File: src/rtl/inst_fetch_way0.sv
// ============================================================================
// Module   : inst_fetch_way0
// Purpose  : Way-0 fetch stage. Takes PC-unit addresses, issues in-order
//            instruction-memory requests and buffers returned packets for
//            decode. Optional FETCH_PERF_CNT_EN adds stall/drop counters.
// Revision : 1.0
// ============================================================================
`default_nettype none

module inst_fetch_way0 #(
  parameter int FIFO_DEPTH = 4
) (
  input  logic        clk,
  input  logic        reset_n,
  input  logic        valid_i,
  input  logic [31:0] instAddr_i,
  output logic        ready_o,
  input  logic        jumpFlag_i,
  output logic        memReqValid_o,
  output logic [31:0] memReqAddr_o,
  input  logic        memReqReady_i,
  input  logic        memRespValid_i,
  input  logic [63:0] memRespData_i,
  output logic        instValid_o,
  output logic [31:0] instPc_o,
  output logic [31:0] inst0_o,
  output logic [31:0] inst1_o,
  output logic [1:0]  instMask_o,
  input  logic        decodeReady_i
`ifdef FETCH_PERF_CNT_EN
  ,
  output logic [31:0] perfStallCnt_o,
  output logic [31:0] perfDropCnt_o
`endif
);

  localparam int               c_AW    = $clog2(FIFO_DEPTH);
  localparam logic [c_AW+1:0]  c_DEPTH = (c_AW+2)'(FIFO_DEPTH);

  logic [c_AW:0]           r_alloc;
  logic [c_AW:0]           r_fill;
  logic [c_AW:0]           r_read;
  logic [c_AW:0]           r_drop;
  logic [31:0]             r_pc   [FIFO_DEPTH];
  logic [63:0]             r_data [FIFO_DEPTH];
  logic [FIFO_DEPTH-1:0]   r_filled;

  logic [c_AW:0]           w_count;
  logic [c_AW:0]           w_unfilled;
  logic [c_AW+1:0]         w_occ;
  logic                    w_credit;
  logic                    w_drop_nz;
  logic                    w_unf_nz;
  logic                    w_resp_drop;
  logic                    w_resp_write;
  logic                    w_discard;
  logic                    w_pop;
  logic                    w_head_filled;
  logic [c_AW-1:0]         w_al_idx;
  logic [c_AW-1:0]         w_fl_idx;
  logic [c_AW-1:0]         w_rd_idx;
  logic [FIFO_DEPTH-1:0]   w_set_mask;
  logic [FIFO_DEPTH-1:0]   w_clr_mask;

  assign w_count    = r_alloc - r_read;
  assign w_unfilled = r_alloc - r_fill;
  // Dropped-but-not-yet-returned responses still hold a credit.
  assign w_occ      = {1'b0, w_count} + {1'b0, r_drop};
  assign w_credit   = (w_occ < c_DEPTH);

  assign w_al_idx = r_alloc[c_AW-1:0];
  assign w_fl_idx = r_fill[c_AW-1:0];
  assign w_rd_idx = r_read[c_AW-1:0];

  assign memReqValid_o = valid_i & w_credit & ~jumpFlag_i;
  assign ready_o       = memReqValid_o & memReqReady_i;
  assign memReqAddr_o  = {instAddr_i[31:3], 3'b000};

  assign w_drop_nz    = (r_drop != '0);
  assign w_unf_nz     = (w_unfilled != '0);
  assign w_resp_drop  = memRespValid_i & w_drop_nz;
  assign w_resp_write = memRespValid_i & ~w_drop_nz & w_unf_nz & ~jumpFlag_i;
  // A response landing in the flush cycle belongs to a now-stale request.
  assign w_discard    = memRespValid_i & (w_drop_nz | (jumpFlag_i & w_unf_nz));

  assign w_head_filled = r_filled[w_rd_idx];
  assign instValid_o   = w_head_filled & ~jumpFlag_i;
  assign w_pop         = instValid_o & decodeReady_i;

  assign instPc_o   = r_pc[w_rd_idx];
  assign inst0_o    = r_data[w_rd_idx][31:0];
  assign inst1_o    = r_data[w_rd_idx][63:32];
  assign instMask_o = !w_head_filled       ? 2'b00 :
                      r_pc[w_rd_idx][2]    ? 2'b10 : 2'b11;

  always_comb begin
    w_set_mask = '0;
    w_clr_mask = '0;
    if (ready_o)      w_clr_mask[w_al_idx] = 1'b1;
    if (w_pop)        w_clr_mask[w_rd_idx] = 1'b1;
    if (w_resp_write) w_set_mask[w_fl_idx] = 1'b1;
  end

  always_ff @(posedge clk or negedge reset_n) begin
    if (!reset_n) begin
      r_alloc  <= '0;
      r_fill   <= '0;
      r_read   <= '0;
      r_drop   <= '0;
      r_filled <= '0;
      for (int i = 0; i < FIFO_DEPTH; i++) begin
        r_pc[i]   <= '0;
        r_data[i] <= '0;
      end
    end else begin
      if (ready_o)      r_pc[w_al_idx]   <= instAddr_i;
      if (w_resp_write) r_data[w_fl_idx] <= memRespData_i;
      if (jumpFlag_i) begin
        r_drop   <= r_drop + w_unfilled - {{c_AW{1'b0}}, w_discard};
        r_fill   <= r_alloc;
        r_read   <= r_alloc;
        r_filled <= '0;
      end else begin
        if (ready_o)      r_alloc <= r_alloc + 1'b1;
        if (w_resp_drop)  r_drop  <= r_drop - 1'b1;
        if (w_resp_write) r_fill  <= r_fill + 1'b1;
        if (w_pop)        r_read  <= r_read + 1'b1;
        r_filled <= (r_filled & ~w_clr_mask) | w_set_mask;
      end
    end
  end

`ifdef FETCH_PERF_CNT_EN
  logic [31:0] r_stall_cnt;
  logic [31:0] r_drop_cnt;

  always_ff @(posedge clk or negedge reset_n) begin
    if (!reset_n) begin
      r_stall_cnt <= '0;
      r_drop_cnt  <= '0;
    end else begin
      if (valid_i & ~jumpFlag_i & ~ready_o) r_stall_cnt <= r_stall_cnt + 32'd1;
      if (w_discard)                        r_drop_cnt  <= r_drop_cnt + 32'd1;
    end
  end

  assign perfStallCnt_o = r_stall_cnt;
  assign perfDropCnt_o  = r_drop_cnt;
`endif

  a_resp_expected: assert property (@(posedge clk) disable iff (!reset_n)
    memRespValid_i |-> (w_drop_nz || w_unf_nz));

  a_addr_aligned: assert property (@(posedge clk) disable iff (!reset_n)
    valid_i |-> (instAddr_i[1:0] == 2'b00));

endmodule

`default_nettype wire

File: config.mk
export PLATFORM = asap7
export DESIGN_NAME = inst_fetch_way0
export DESIGN_NICKNAME = d
export VERILOG_FILES = /design/src/rtl/inst_fetch_way0.sv
export SDC_FILE = /design/constraint.sdc
export NUM_CORES = 1
export LEC_CHECK = 0
export BUFFER_PORTS_ARGS = -buffer_cell BUFx4_ASAP7_75t_R
export CAP_MARGIN = 20
export CORE_MARGIN = 2.5
export CORE_UTILIZATION = 40
export CORNER = TC
export CTS_CLUSTER_SIZE = 40
export DETAILED_ROUTE_END_ITERATION = 16
export GPL_ROUTABILITY_DRIVEN = 0
export MAX_ROUTING_LAYER = M5
export PLACE_DENSITY = 0.65
export SYNTH_ARGS = -nofsm -noshare
export SYNTH_HDL_FRONTEND = slang
export SYNTH_SLANG_ARGS = --single-unit
export TNS_END_PERCENT = 20
File: constraint.sdc
# times in ps, capacitances in fF
create_clock -name clk -period 425 [get_ports clk]
set_input_delay 106.25 -clock clk [delete_from_list [all_inputs] [get_ports clk]]
set_output_delay 106.25 -clock clk [all_outputs]
set_load 1 [all_outputs]
Yosys cells after proc, flatten, opt, wreduce, memory -nomap -nowiden
Index checks and enable logic that the tools add are counted.
{ "totals": {"ff_bits": 400, "in_bits": 103, "out_inout_bits": 133, "word_cells": 98} }
{ "classes": {"add_sub_neg": 9, "order_cmp": 12, "mux": 32, "bitwise": 21, "n_reduce_logical": 11} }
{ "ops": {"columns": ["operator", "count"], "rows": [
  ["256-bit bitwise mux", 1],
  ["64-bit two-way mux", 3],
  ["64-bit binary-select mux with 2-bit select", 1],
  ["128-bit bitwise mux", 1],
  ["64-bit demux with 2-bit select", 1],
  ["32-bit two-way mux", 3],
  ["32-bit binary-select mux with 2-bit select", 1],
  ["32-bit demux with 2-bit select", 1],
  ["3-bit two-way mux", 6],
  ["4-bit two-way mux", 4],
  ["1-bit bitwise AND", 11],
  ["3-bit by 1-bit adder with 3-bit output, second input constant", 3],
  ["3-bit >= comparator, second input constant", 3],
  ["2-bit by 3-bit < comparator with 1-bit output, second input constant", 3],
  ["2-bit inverter with 3-bit output", 3],
  ["4-bit bitwise OR", 2],
  ["1-bit demux with 2-bit select", 3],
  ["2-bit by 1-bit >= comparator with 1-bit output, second input constant", 3],
  ["3-bit by 1-bit < comparator with 1-bit output, second input constant", 2],
  ["2-bit nonzero test", 3],
  ["3-bit nonzero test", 2],
  ["3-bit subtractor", 2],
  ["1-bit logical AND", 5],
  ["1-bit two-way mux", 5],
  ["12 further kinds", 13]
]} }

Logic depth before layout (Yosys ltp)
{ "depth": {"word_depth": 13, "ltp_mapped": 14, "mapped_depth_nobuf": 13} }

Worst setup path after synthesis
OpenSTA, ideal clock, no wires.
{ "synth_path": {"kind": "reg2out", "startpoint": "register r_read[0]", "endpoint": "output memReqValid_o", "arrival_time_ps": 362.8, "required_ps": 318.8, "slack_ps": -44.1, "stages_incl_launch_ff": 13, "path_buffers": 5, "path_cell_list": "DFFASRHQNx1 INVx1 BUFx2 BUFx2 NAND2x1 FAx1 XOR2x1 XNOR2x1 OA21x2 BUFx6f BUFx6f BUFx3 AND2x2"} }
{ "synth_via": {"elab_chain_cells": 5} }
{ "synth_lines": {"columns": ["element", "line_no", "rtl"], "rows": [
  ["start: declaration", "42", "logic [c_AW:0] r_read;"],
  ["start signal: assignment", "121", "r_read <= r_alloc;"],
  ["start signal: assignment", "127", "if (w_pop) r_read <= r_read + 1'b1;"],
  ["3-bit subtractor", "65", "assign w_count = r_alloc - r_read;"],
  ["3-bit by 3-bit adder with 4-bit output", "68", "assign w_occ = {1'b0, w_count} + {1'b0, r_drop};"],
  ["4-bit by 3-bit < comparator with 1-bit output", "69", "assign w_credit = (w_occ < c_DEPTH);"],
  ["1-bit bitwise AND (2 in a row)", "75", "assign memReqValid_o = valid_i & w_credit & ~jumpFlag_i;"],
  ["end: declaration", "19", "output logic memReqValid_o,"]
]} }
Every way passes these cells.

Worst setup path after layout
{ "layout_path": {"startpoint": "register r_read[1]", "endpoint": "output inst0_o[3]"} }
{ "layout_via": {"elab_chain_cells": 4} }
{ "layout_lines": {"columns": ["element", "line_no", "rtl"], "rows": [
  ["2-bit inverter with 3-bit output (not written as such)", "91", "assign inst0_o = r_data[w_rd_idx][31:0];"],
  ["64-bit binary-select mux with 2-bit select", "91", null],
  ["64-bit two-way mux (2 in a row)", null, null],
  ["end: declaration", "26", "output logic [31:0] inst0_o,"]
]} }
Every way passes these cells. The select of a mux whose other input is x is not followed.

==> flow_summary.json <==
{
  "path_common_cell": "BUFx6f",
  "ys_warn_count": 1,
  "routed_wl_mm": 7.91,
  "synth-seq-cells": 400,
  "ys_seq_area_frac": 0.489,
  "max_stage_delay_ps": 63,
  "clk_latency_ps": 96,
  "grt_overflow": 0,
  "ir_worst_vdd_uv": 8550,
  "first_pass_iters": 5,
  "grt_use_total": 0.107,
  "worst_pin_slew_ps": 183,
  "final_util": 0.487,
  "drv_cap": 0,
  "ys_types": 37,
  "cts_buffers": 24,
  "syn_inst": 2171,
  "finalHoldViolCount": 0,
  "grt_pass1_wl_mm": 11.5,
  "path_cells": "BUFx6f, BUFx6f, BUFx12f, BUFx6f, BUFx12f, NAND2x1, OA211x2, AO21x1, BUFx4",
  "drt_iter0_drc": 633,
  "root_buffer": "BUFx8",
  "boundaryPins": 236,
  "num_rows": 102,
  "clock.fmax_mhz": 2140,
  "grt_pass1_vias": 19521,
  "antenna_cells": 0,
  "period_needed_ps": 467,
  "min_period_over_period": 1.10,
  "multi_input_area_um2": 130,
  "cts.clk_slew.worst_paths_ps": 17,
  "setup_tns_ps": -3864,
  "detail-route-antenna-nets": 0,
  "power.density_nw_per_um2": 16300,
  "m2_length_mm": 2.93,
  "cts_tree": "built",
  "htree_levels": 1,
  "power_mw": 6.08,
  "fin_ws_ps": -42.3,
  "dr_wl_m3_mm": 3.77,
  "hold_class": "input port to async pin",
  "via_per_inst": 7.19,
  "leakage_nw": 280,
  "num_vias": 21776,
  "status": "finished, violations left",
  "endpoint_kind": "output port",
  "route.m4.wl_mm": 1.00,
  "crit_fanout": 21,
  "crit_required_ps": 319,
  "violations": "negative setup slack",
  "drc": 0,
  "io_buffers": 232,
  "area_delta_synth_final_pct": 20.0,
  "num-nets-final": 2863,
  "grt_max_degree": 110,
  "drive_above_1_share": 0.276,
  "initial_core_util": 0.405,
  "setup.worst_path.start_class": "flip-flop",
  "fp.dieArea_um2": 1080,
  "drv_slew": 0,
  "hpwl_mm": 4.69,
  "dpl.cell_count": 2934,
  "r2r_cells": 12,
  "stdcell_count": 3029,
  "crit_type": "flip-flop to output port",
  "cp.arrival_ps": 361,
  "crit_slowest_cell": "DFFASRHQNx1",
  "core_um2": 764,
  "die_h_um": 32.8,
  "syn_area_per_cell_um2": 0.143,
  "rsz0062_at_grt": "yes",
  "cts_sinks": 400,
  "synthesis.area_um2": 310,
  "relSlewSlack": 0.427,
  "die_x_um": 32.8,
  "finalSetupViolCount": 150,
  "fin_skew_ps": 9.87,
  "holdWs_ps": 8.05,
  "ff_latch_area_um2": 152,
  "wire_per_inst_um": 2.61,
  "clk_path_buf_depth": 3,
  "dr.max_layer_used": "M5",
  "num-fill-cells": 3777
}
[cell families after synthesis]
family | Yosys count | synth area share
AOI/OAI and AO/OA | 704 | 0.222
xor gates and xnor gates | 18 | 0.00955
adders and majority gates | 3 | 0.00198
buffers and inverters | 413 | 0.0941
DFF | 400 | 0.489
other | 2 | 0.000282
and+or+nand+nor | 631 | 0.182
[registers in the layout (all words and copies together) (netlist names)]
register and flops:
r_data 256, r_read 3, r_alloc 3, r_fill 3, r_filled 4, r_pc 128, r_drop 3
[report_power, final]
group          internal [mW]  total (mW)  switching [mW]  leakage [nW]
clock                  0.450       0.857           0.407          14.8
combinational           1.70        3.09            1.40           193
sequential              1.77        2.13           0.354          72.1
[final cells by class]
class,count,area share
Inverter,211,0.0251
Clock buffer,35,0.0242
Timing Repair Buffer,360,0.122
Clock inverter,7,0.00235
Tie cell,403,0.0474
Multi-Input combinational cell,1357,0.351
Tap cell,256,0.0201
Sequential cell,400,0.408
[path summary, 6_finish.rpt]
kind	slack, ps	end	from
setup / recovery	-42	inst0_o[3]	r_read[1]
hold / removal	8	r_data[174]	reset_n
setup reg to reg	-18	r_pc[43]	r_read[0]
hold reg to reg	69	r_pc[31]	r_pc[31]
max in group asynchronous	220	r_pc[84]	reset_n
min in group clk	39	r_data[145]	memRespData_i[17]
[through the flow]
stage	setup WS (ps)	instance area, µm²
2_1_floorplan	-11.6	328
3_3_place_gp	-4.27	348
3_5_place_dp	-0.343	348
4_1_cts	-50.0	365
5_1_grt	-58.4	372
6_report	-42.3	372
[Yosys cell counts]
master         n  area, µm²
DFFASRHQNx1  400        152
AO21x1       387       33.9
NOR2x1       230       20.1
INVx1        211       9.23
NAND2x1      169       14.8
AND3x1       136       11.9
BUFx2        133       9.70
OA211x2       99       11.5
OA21x2        71       7.25
OAI21x1       68       7.93
AO21x2        67       6.84
OR2x2         63       5.51
BUFx3         32       2.80
BUFx12f       19       4.99
BUFx6f        12       1.75
XNOR2x2       10       1.60
AND2x2         8      0.700
AOI21x1        7      0.816
BUFx4f         6      0.700
OR3x1          6      0.525
AND4x1         4      0.408
AND5x2         4       1.17
NAND2x2        4      0.583
XNOR2x1        4      0.700
AO32x1         3      0.350
FAx1           3      0.612
XOR2x2         3      0.481
AND3x2         2      0.204
OR4x1          2      0.204
AND4x2         1      0.117
AO221x1        1      0.146
AOI22x1        1      0.146
NAND3x1        1      0.160
OR3x2          1      0.102
TIEHIx1        1     0.0437
TIELOx1        1     0.0437
XOR2x1         1      0.175
[repair_timing]
action / 4_1_cts / 5_1_grt
gates cloned: 15 / 13
resized for setup: 69 / 82
setup endpoints to repair: 101 / 224
hold buffers: 0 / 0
pin swaps: 28 / 104
setup buffers: 17 / 8
[worst max-delay path: cells and delay by family, from the launching register on]
| kind | cells | cell delay, ps |
|---|---|---|
| buffers and inverters | 6 | 123 |
| DFF | 1 | 63 |
| AOI/OAI and AO/OA | 2 | 59 |
| and+or+nand+nor | 1 | 11 |
[layout by cell type (no fill, tap or decap), types with 45 or more instances in the layout]
| cell | count |
|---|---|
| BUFx3 | 45 |
| NAND2x1 | 148 |
| NOR2x1 | 230 |
| OA21x2 | 71 |
| OAI21x1 | 68 |
| TIEHIx1 | 400 |
| OR2x2 | 63 |
| OA211x2 | 99 |
| DFFASRHQNx1 | 400 |
| AND3x1 | 136 |
| AO21x1 | 384 |
| INVx1 | 207 |
| AO21x2 | 70 |
| BUFx4 | 204 |
[per-layer routing]
metal | global-route usage | vias up
M3 | 0.165 | 1462
M1 | - | 7855
M5 | 0.0135 | 0
M7 | - | -
M4 | 0.0256 | 162
M6 | - | 0
M2 | 0.198 | 12297
Note: power is estimated with default switching activity, not from simulation.
